==> config.mk <==
export PLATFORM = ihp-sg13g2
export DESIGN_NAME = id_ex_stage_reg
export DESIGN_NICKNAME = d
export VERILOG_FILES = /design/src/rtl/cpu_pipe_pkg.sv /design/src/rtl/load_use_detect.sv /design/src/rtl/id_ex_stage_reg.sv
export SDC_FILE = /design/constraint.sdc
export NUM_CORES = 1
export LEC_CHECK = 0
export BUFFER_PORTS_ARGS = -buffer_cell sg13g2_buf_2
export CORE_MARGIN = 22
export CORE_UTILIZATION = 40
export DETAILED_ROUTE_END_ITERATION = 10
export HOLD_SLACK_MARGIN = 0.06
export PLACE_DENSITY = 0.79
export SETUP_SLACK_MARGIN = 0.02
export SYNTH_ARGS = -nofsm -noshare
export SYNTH_HDL_FRONTEND = slang
export SYNTH_SLANG_ARGS = --single-unit
==> constraint.sdc <==
create_clock -name clk -period 3.4 [get_ports clk]
set_clock_uncertainty 0.1 [all_clocks]
set_input_delay 0.17 -clock clk [delete_from_list [all_inputs] [get_ports clk]]
set_output_delay 0.17 -clock clk [all_outputs]
set_load 0.02 [all_outputs]
==> src/rtl/cpu_pipe_pkg.sv <==
// Shared pipeline definitions: control-bundle layout and bubble encoding.
package cpu_pipe_pkg;

    localparam int CTRL_W = 12;

    // Control bundle bit positions
    localparam int REG_WRITE  = 0;
    localparam int MEM_TO_REG = 1;
    localparam int MEM_READ   = 2;
    localparam int MEM_WRITE  = 3;
    localparam int ALU_SRC    = 4;
    localparam int REG_DST    = 5;
    localparam int BRANCH     = 6;
    localparam int USES_RT    = 7;
    localparam int ALU_OP_LO  = 8;
    localparam int ALU_OP_HI  = 11;

    // A bubble carries no side effects: every control bit is clear.
    localparam logic [CTRL_W-1:0] BUBBLE_CTRL = '0;

endpackage

==> src/rtl/load_use_detect.sv <==
// Load-use hazard detect: the instruction in EX is a load whose destination
// is a source of the instruction in ID. Purely combinational.
module load_use_detect (
    input  logic       ex_valid,
    input  logic       ex_mem_read,
    input  logic [4:0] ex_rt,
    input  logic       id_valid,
    input  logic       id_uses_rt,
    input  logic [4:0] id_rs,
    input  logic [4:0] id_rt,
    output logic       lu
);

    logic rs_hit;
    logic rt_hit;

    // $zero is never a real dependency, and rt only matters when ID reads it
    always_comb begin
        rs_hit = (ex_rt == id_rs);
        rt_hit = id_uses_rt & (ex_rt == id_rt);
        lu     = ex_valid & ex_mem_read & id_valid & (ex_rt != 5'd0) & (rs_hit | rt_hit);
    end

endmodule

==> src/rtl/id_ex_stage_reg.sv <==
// ID/EX pipeline register with load-use stall, hold, flush and a saturating
// count of load-use bubbles.
module id_ex_stage_reg #(
    parameter int DATA_W = 32,
    parameter int CTRL_W = cpu_pipe_pkg::CTRL_W,
    parameter int CNT_W  = 32
) (
    input  logic              clk,
    input  logic              reset,
    input  logic              hold,
    input  logic              flush,
    input  logic              id_valid,
    input  logic [CTRL_W-1:0] id_ctrl,
    input  logic [DATA_W-1:0] id_pc4,
    input  logic [DATA_W-1:0] id_rs_data,
    input  logic [DATA_W-1:0] id_rt_data,
    input  logic [DATA_W-1:0] id_imm_ext,
    input  logic [4:0]        id_rs,
    input  logic [4:0]        id_rt,
    input  logic [4:0]        id_rd,
    input  logic [4:0]        id_shamt,
    output logic              id_stall,
    output logic              ex_valid,
    output logic [CTRL_W-1:0] ex_ctrl,
    output logic [DATA_W-1:0] ex_pc4,
    output logic [DATA_W-1:0] ex_rs_data,
    output logic [DATA_W-1:0] ex_rt_data,
    output logic [DATA_W-1:0] ex_imm_ext,
    output logic [4:0]        ex_rs,
    output logic [4:0]        ex_rt,
    output logic [4:0]        ex_rd,
    output logic [4:0]        ex_shamt,
    output logic [CNT_W-1:0]  bubble_cnt
);

    import cpu_pipe_pkg::*;

    logic              valid_q,   valid_d;
    logic [CTRL_W-1:0] ctrl_q,    ctrl_d;
    logic [DATA_W-1:0] pc4_q,     pc4_d;
    logic [DATA_W-1:0] rs_data_q, rs_data_d;
    logic [DATA_W-1:0] rt_data_q, rt_data_d;
    logic [DATA_W-1:0] imm_q,     imm_d;
    logic [4:0]        rs_q,      rs_d;
    logic [4:0]        rt_q,      rt_d;
    logic [4:0]        rd_q,      rd_d;
    logic [4:0]        shamt_q,   shamt_d;
    logic [CNT_W-1:0]  cnt_q,     cnt_d;
    logic              lu;

    load_use_detect u_lu (
        .ex_valid    (valid_q),
        .ex_mem_read (ctrl_q[MEM_READ]),
        .ex_rt       (rt_q),
        .id_valid    (id_valid),
        .id_uses_rt  (id_ctrl[USES_RT]),
        .id_rs       (id_rs),
        .id_rt       (id_rt),
        .lu          (lu)
    );

    // Stall upstream on hold or an unflushed load-use; quiet during reset
    always_comb begin
        id_stall = ~reset & (hold | (lu & ~flush));
    end

    // Next state: hold freezes, flush/load-use insert a zeroed bubble,
    // otherwise capture ID. Reset is applied in the flop block.
    always_comb begin
        valid_d   = id_valid;
        ctrl_d    = id_ctrl;
        pc4_d     = id_pc4;
        rs_data_d = id_rs_data;
        rt_data_d = id_rt_data;
        imm_d     = id_imm_ext;
        rs_d      = id_rs;
        rt_d      = id_rt;
        rd_d      = id_rd;
        shamt_d   = id_shamt;
        cnt_d     = cnt_q;
        if (hold) begin
            valid_d   = valid_q;
            ctrl_d    = ctrl_q;
            pc4_d     = pc4_q;
            rs_data_d = rs_data_q;
            rt_data_d = rt_data_q;
            imm_d     = imm_q;
            rs_d      = rs_q;
            rt_d      = rt_q;
            rd_d      = rd_q;
            shamt_d   = shamt_q;
        end else if (flush || lu) begin
            valid_d   = 1'b0;
            ctrl_d    = CTRL_W'(BUBBLE_CTRL);
            pc4_d     = '0;
            rs_data_d = '0;
            rt_data_d = '0;
            imm_d     = '0;
            rs_d      = '0;
            rt_d      = '0;
            rd_d      = '0;
            shamt_d   = '0;
            // only load-use bubbles are counted, and the count saturates
            if (!flush && !(&cnt_q)) begin
                cnt_d = cnt_q + CNT_W'(1);
            end
        end
    end

    // Pipeline register with synchronous reset
    always_ff @(posedge clk) begin
        if (reset) begin
            valid_q   <= 1'b0;
            ctrl_q    <= '0;
            pc4_q     <= '0;
            rs_data_q <= '0;
            rt_data_q <= '0;
            imm_q     <= '0;
            rs_q      <= '0;
            rt_q      <= '0;
            rd_q      <= '0;
            shamt_q   <= '0;
            cnt_q     <= '0;
        end else begin
            valid_q   <= valid_d;
            ctrl_q    <= ctrl_d;
            pc4_q     <= pc4_d;
            rs_data_q <= rs_data_d;
            rt_data_q <= rt_data_d;
            imm_q     <= imm_d;
            rs_q      <= rs_d;
            rt_q      <= rt_d;
            rd_q      <= rd_d;
            shamt_q   <= shamt_d;
            cnt_q     <= cnt_d;
        end
    end

    assign ex_valid   = valid_q;
    assign ex_ctrl    = ctrl_q;
    assign ex_pc4     = pc4_q;
    assign ex_rs_data = rs_data_q;
    assign ex_rt_data = rt_data_q;
    assign ex_imm_ext = imm_q;
    assign ex_rs      = rs_q;
    assign ex_rt      = rt_q;
    assign ex_rd      = rd_q;
    assign ex_shamt   = shamt_q;
    assign bubble_cnt = cnt_q;

endmodule

==> results.sh, run 1 <==
export IMPL_synth_warnings=1
export IMPL_min_path_type="input port to flip-flop"
export IMPL_cts_sinks=193
export IMPL_rsz0062_at_grt="false"
export IMPL_vias=8263
export IMPL_layout_area_overhead_vs_synth_pct=56.6
export IMPL_clk_latency_ps=370
export IMPL_h_tree_depth=5
export IMPL_grt_pass1_wl_um=69700
export IMPL_grt_pass1_vias=8703
export IMPL_setup_viol=0
export IMPL_drive_gt1_share_pct=28.0
export IMPL_portBuffers=358
export IMPL_overflow=0
export IMPL_drtPass1Iterations=5
export IMPL_start_util_pct=41.0
export IMPL_cts_resized=0
export IMPL_fmax_mhz=412
export IMPL_worst_setup_path_start_kind="flip-flop"
export IMPL_crit_chain="xor2_1 -> nor4_1 -> a22oi_1 -> nor2_1 -> nor3_1 -> buf_4 -> buf_1 -> buf_1 -> buf_1 -> buf_1 -> a21o_1"
export IMPL_crit_path_end_kind="flip-flop"
export IMPL_max_stage_delay_ps=280
export IMPL_powerDensity_mw_per_mm2=235
export IMPL_yosysSeqAreaShare_pct=60.8
export IMPL_tns_ps=0
export IMPL_whs_ps=112
export IMPL_cellLeakagePower_nw=1080
export IMPL_cpMostUsedCell="buf_1"
export IMPL_routedWlPerCell_um=30.8
export IMPL_syn_area_mm2=0.0156
export IMPL_cp_required_ps=3540
export IMPL_cts_hold_buf=164
export IMPL_dieHeight_um=241
export IMPL_slew_headroom_pct=73.3
export IMPL_antenna_found_initial=0
export IMPL_rows=51
export IMPL_fill_cells=1687
export IMPL_core_area_mm2=0.0379
export IMPL_worstPathArrival_ps=2570
export IMPL_hold_violations=0
export IMPL_fin_ws_ps=974
export IMPL_grt_max_degree=17
export IMPL_final_max_slew_viol_count=0
export IMPL_crit_family="buffers and inverters"
export IMPL_dp_slack_ps=1170
export IMPL_cp_slowest_cell="a22oi_1"
export IMPL_dpl_cell_area_mm2=0.0202
export IMPL_violations="max-fanout violations"
export IMPL_crit_buf_inv=5
export IMPL_track_usage_pct=10.7
export IMPL_viasPerCell=5.36
export IMPL_ant_nets=0
export IMPL_dieWidth_um=241
export IMPL_drv_fanout=1
export IMPL_ios=359
export IMPL_post_route_period_util_pct=71.4
export IMPL_path_max_fanout=8
export IMPL_nets=1707
export IMPL_cts_tree="done"
export IMPL_synth_cell_types=35
export IMPL_place_gp_congestion=0.651
export IMPL_syn_inst=761
export IMPL_avgSynthCellArea_um2=20.4
export IMPL_power_mw=5.73
export IMPL_irDropWorstVdd_mv=5.82
export IMPL_remaining_drc_errors=0
export IMPL_critPathKind="flip-flop to flip-flop"
export IMPL_status="finished, violations left"
export IMPL_cts_root_buf="buf_8"
export IMPL_worstMarginPinSlew_ps=668
export IMPL_n_antenna_cell=0
export IMPL_dieArea_mm2=0.0582
export IMPL_synth_seq_cells=193
export IMPL_layout_min_cycle_time_ps=2430
export IMPL_finalWirelength_um=47500
export IMPL_postCtsSetupRepairBufs=0
export IMPL_cts_buffers=49
export IMPL_dr_first_iter_drc_count=541
export IMPL_clockBufferDepth=3
export IMPL_cap_violations=0
export IMPL_cts_clk_slew_worst_paths_ps=30
export IMPL_stdcell_area_mm2=0.0244
export IMPL_hpwl_um=32900
export IMPL_taps=0
flip-flops by register name, indices dropped and copies added, names as in the netlist, 5 cells and up:
register and flops:
ex_rt_data 32, ex_rd 5, ex_rt 5, ex_ctrl 12, ex_rs 5, bubble_cnt 32
ex_pc4 32, ex_rs_data 32, ex_shamt 5, ex_imm_ext 32
cell usage in the layout, fill, tap and decap left out, types with 15 or more instances in the layout:
master         synthesis  layout
inv_1                 14      15
nor2_1                28      28
a21oi_1               15      15
buf_8                  2      33
tiehi                  1     193
dlygate4sd3_1          0     164
buf_16                 1      16
buf_1                 33      68
buf_2                 10     358
dfrbpq_1             193     193
a21o_1               161     161
and2_1               162     162
mux2_1                15      15
per-layer routing:
metal / wire length [um] / up-vias / track usage, %
Metal2: 25500 / 3937 / 27.2
Metal3: 20200 / 221 / 16.2
Metal5: 16 / - / 0
Metal1: - / 4101 / -
Metal4: 1750 / 4 / 0.510
area by class of cell:
| class | instances | area [um2] | area share (%) |
|---|---|---|---|
| inverter | 14 | 76.2 | 0.313 |
| multi-input combinational | 500 | 5500 | 22.6 |
| timing repair buffer | 591 | 6430 | 26.4 |
| sequential | 193 | 9450 | 38.8 |
| clock inverter | 1 | 5.44 | 0.0223 |
| tie | 193 | 1400 | 5.75 |
| clock buffer | 49 | 1500 | 6.17 |
synthesized netlist by cell type:
| cell type | instances | area share [%] |
|---|---|---|
| mux2_1 | 15 | 1.7 |
| or3_2 | 6 | 0.56 |
| buf_2 | 10 | 0.58 |
| a21oi_1 | 15 | 0.87 |
| and4_2 | 1 | 0.10 |
| inv_1 | 14 | 0.49 |
| nor4_2 | 5 | 0.70 |
| buf_1 | 33 | 1.5 |
| a22oi_1 | 1 | 0.070 |
| nor3_1 | 10 | 0.58 |
| nand3_1 | 9 | 0.52 |
| nor4_1 | 3 | 0.21 |
| nand4_1 | 11 | 0.77 |
| or4_1 | 3 | 0.28 |
| nor3_2 | 7 | 0.73 |
| buf_16 | 1 | 0.29 |
| nand3b_1 | 1 | 0.082 |
| dfrbpq_1 | 193 | 61 |
| and2_1 | 162 | 9.4 |
| nor2b_1 | 12 | 0.70 |
| or2_1 | 1 | 0.058 |
| nor2_1 | 28 | 1.3 |
| buf_4 | 7 | 0.65 |
| xnor2_1 | 2 | 0.19 |
| nor2_2 | 3 | 0.21 |
| a21oi_2 | 1 | 0.093 |
| tiehi | 1 | 0.047 |
| a21o_1 | 161 | 13 |
| nand2_1 | 10 | 0.47 |
| buf_8 | 2 | 0.30 |
| or2_2 | 1 | 0.070 |
| xor2_1 | 9 | 0.84 |
| and3_1 | 3 | 0.24 |
| or3_1 | 7 | 0.57 |
| o21ai_1 | 13 | 0.76 |
metrics by stage:
stage                     cells  util, %
after global routing       1541     64.2
after CTS                  1541     64.2
after detailed placement   1327     53.2
final                      1541     64.2
after floorplan             953        -
after global placement     1327     53.2
worst register-to-register path: cells and delay by family, from the launching register on:
family / cells / stage delay [ps]
compound gates: 2 / 460
xor+xnor: 1 / 160
buf+inv: 5 / 960
flops: 1 / 240
simple gates: 3 / 370
where the power goes:
part | internal (mW) | total [mW] | switching [mW]
combinational | 0.233 | 0.434 | 0.201
sequential | 3.16 | 3.19 | 0.0278
clock | 1.40 | 2.11 | 0.711
worst paths after layout:
| check | cells after the start | from | slack [ps] | endpoint |
|---|---|---|---|---|
| max reg2reg | 11 | ex_rt[4]$_SDFFE_PP0N_ | 970 | ex_imm_ext[25]$_SDFFE_PP0N_ |
| max | 11 | ex_rt[4]$_SDFFE_PP0N_ | 970 | ex_imm_ext[25]$_SDFFE_PP0N_ |
| min reg2reg | 2 | bubble_cnt[31]$_SDFFE_PP0P_ | 220 | bubble_cnt[31]$_SDFFE_PP0P_ |
| min | 5 | hold | 110 | bubble_cnt[1]$_SDFFE_PP0P_ |
cell families after synthesis:
logic type	share of synthesized area [%]
and+or+nand+nor	17.6
DFF	60.8
AOI/OAI and AO/OA	14.9
buffers and inverters	3.86
muxes	1.75
xor gates and xnor gates	1.03
other	0.0466
No activity file was read; power rests on OpenSTA's default activity.
==> run 2, diff against run 1 <==
- clock period: 3.4 -> 2.3 ns (I/O delays scaled with it)
==> run 2 against run 1 <==
The flow still finishes with violations (max-fanout violations). Fmax grew 22%. Non-clock buffer count grew 11. Combinational power is 50% higher. Total power rose by 48%. Setup slack got worse by 660 ps. Sequential share of layout area down 0.19 points. Sequential power grew 48%. Largest cell class unchanged. Highest routed layer unchanged.
==> results.sh, run 2 (synthesis results as in run 1) <==
export IMPL_status="finished, violations left"
export IMPL_violations="max-fanout violations"
export IMPL_layout_min_cycle_time_ps=1990
export IMPL_cts_sinks=193
export IMPL_remaining_drc_errors=0
export IMPL_drtPass1Iterations=5
export IMPL_grt_max_degree=17
export IMPL_rows=51
export IMPL_power_frac_comb_pct=7.7
export IMPL_hold_violations=0
export IMPL_dr_first_iter_drc_count=569
export IMPL_powerDensity_mw_per_mm2=346
export IMPL_cts_clk_slew_worst_paths_ps=30
export IMPL_h_tree_depth=5
export IMPL_irDropWorstVdd_mv=9.46
export IMPL_nets=1718
export IMPL_setup_viol=0
export IMPL_vias=8343
export IMPL_n_antenna_cell=0
export IMPL_finalWirelength_um=47200
export IMPL_antenna_found_initial=0
export IMPL_core_area_mm2=0.0379
export IMPL_ant_nets=0
export IMPL_grt_pass1_vias=8803
export IMPL_slew_headroom_pct=87.8
export IMPL_track_usage_pct=10.6
export IMPL_crit_path_end_kind="flip-flop"
export IMPL_taps=0
export IMPL_cts_root_buf="buf_8"
export IMPL_min_path_type="input port to flip-flop"
export IMPL_grt_pass1_wl_um=69600
export IMPL_worstReg2RegStart="ex_rt[0]$_SDFFE_PP0N_"
export IMPL_dr_wl_metal4_um=1740
export IMPL_pwr_share_clk_pct=36.7
export IMPL_path_max_fanout=8
export IMPL_worst_setup_path_start_kind="flip-flop"
export IMPL_hpwl_um=33300
export IMPL_viasPerCell=5.38
export IMPL_hp_start="id_rs_data[25]"
export IMPL_power_switching_mw=1.39
export IMPL_cts_tree="done"
export IMPL_critPathKind="flip-flop to flip-flop"
export IMPL_p_sw_share_pct=16.4
export IMPL_ios=359
export IMPL_rsz0062_at_grt="false"
export IMPL_p_seq_share_pct=55.6
export IMPL_layout_commonest_cell="buf_2"
export IMPL_place_gp_congestion=0.639
export IMPL_fmax_mhz=503
export IMPL_wl_metal2_um=25200
export IMPL_dieWidth_um=241
export IMPL_worstPathArrival_ps=2130
export IMPL_tns_ps=0
export IMPL_cellLeakagePower_nw=1070
export IMPL_mostFrequentLayoutCells="360 x buf_2, 193 x dfrbpq_1, 193 x tiehi"
export IMPL_clockBufferDepth=3
export IMPL_stdcell_count=1552
export IMPL_place_inst=1337
export IMPL_cap_violations=0
export IMPL_power_internal_mw=7.09
export IMPL_cp_startpoint="ex_rt[0]$_SDFFE_PP0N_"
export IMPL_cp_required_ps=2440
export IMPL_overflow=0
export IMPL_layout_area_overhead_vs_synth_pct=57.4
export IMPL_drv_fanout=1
export IMPL_dieArea_mm2=0.0582
export IMPL_post_route_period_util_pct=86.4
export IMPL_final_max_slew_viol_count=0
export IMPL_drive_gt1_share_pct=28.0
export IMPL_cts_buffers=49
export IMPL_clk_latency_ps=370
export IMPL_dieHeight_um=241
export IMPL_worstMarginPinSlew_ps=307
export IMPL_routedWlPerCell_um=30.4
export IMPL_portBuffers=358
export IMPL_dr_wl_metal3_um=20200
export IMPL_start_util_pct=41.0
run 2: final timing paths:
path / slack [ps] / endpoint / depth (start not counted)
worst min-delay path: 210 / ex_rs_data[25]$_SDFFE_PP0N_ / 3
worst max-delay path: 310 / ex_rt_data[4]$_SDFFE_PP0N_ / 8
worst min register to register: 220 / bubble_cnt[31]$_SDFFE_PP0P_ / 2
worst max register to register: 310 / ex_rt_data[4]$_SDFFE_PP0N_ / 8
run 2: critical path, cell delays in order (launching register included):
cell      delay (ps)
dfrbpq_1         220
or4_1            230
o21ai_1          270
nor2_1           130
nor3_1           190
buf_8            150
buf_1            170
buf_1            230
a21o_1           170
run 2: layout make-up:
type	instances	area, um2
fill	1680	13400
sequential	193	9450
timing repair buffer	602	6550
multi-input combinational	500	5500
clock buffer	49	1500
tie	193	1400
inverter	14	76.2
clock inverter	1	5.44
run 2: power groups by stage:
| stage | clock network, mW | logic (mW) | registers [mW] |
|---|---|---|---|
| global route | 3.28 | 0.693 | 4.72 |
| floorplan | 0 | 0.150 | 4.80 |
| finish | 3.11 | 0.649 | 4.71 |
| detailed placement | 0 | 0.441 | 4.75 |
| global placement | 0 | 0.432 | 4.75 |
| CTS | 3.15 | 0.622 | 4.71 |
run 2: what timing repair did:
item,4_1_cts,5_1_grt
hold buffers,165,0
hold endpoints to repair,175,0
setup buffers,0,0
resized for setup,0,0
run 2: per-layer routing:
metal / up-vias / part of all wire (%) / track usage, %
Metal5: - / 0.25 / 0.101
Metal4: 4 / 3.7 / 0.592
Metal1: 4135 / - / -
Metal2: 3950 / 53 / 26.7
Metal3: 254 / 43 / 16.2
run 2: metrics by stage:
stage / total power, mW / cell area [um2] / utilization (%) / hold WS [ps] / setup slack [ps]
after detailed placement: 5.19 / 20300 / 53.5 / 193 / 372
after CTS: 8.48 / 24500 / 64.6 / 157 / 350
after global placement: 5.18 / 20300 / 53.5 / 184 / 430
final: 8.47 / 24500 / 64.6 / 207 / 313
after global routing: 8.69 / 24500 / 64.6 / 180 / 166
after floorplan: 4.95 / 17000 / - / 139 / 764
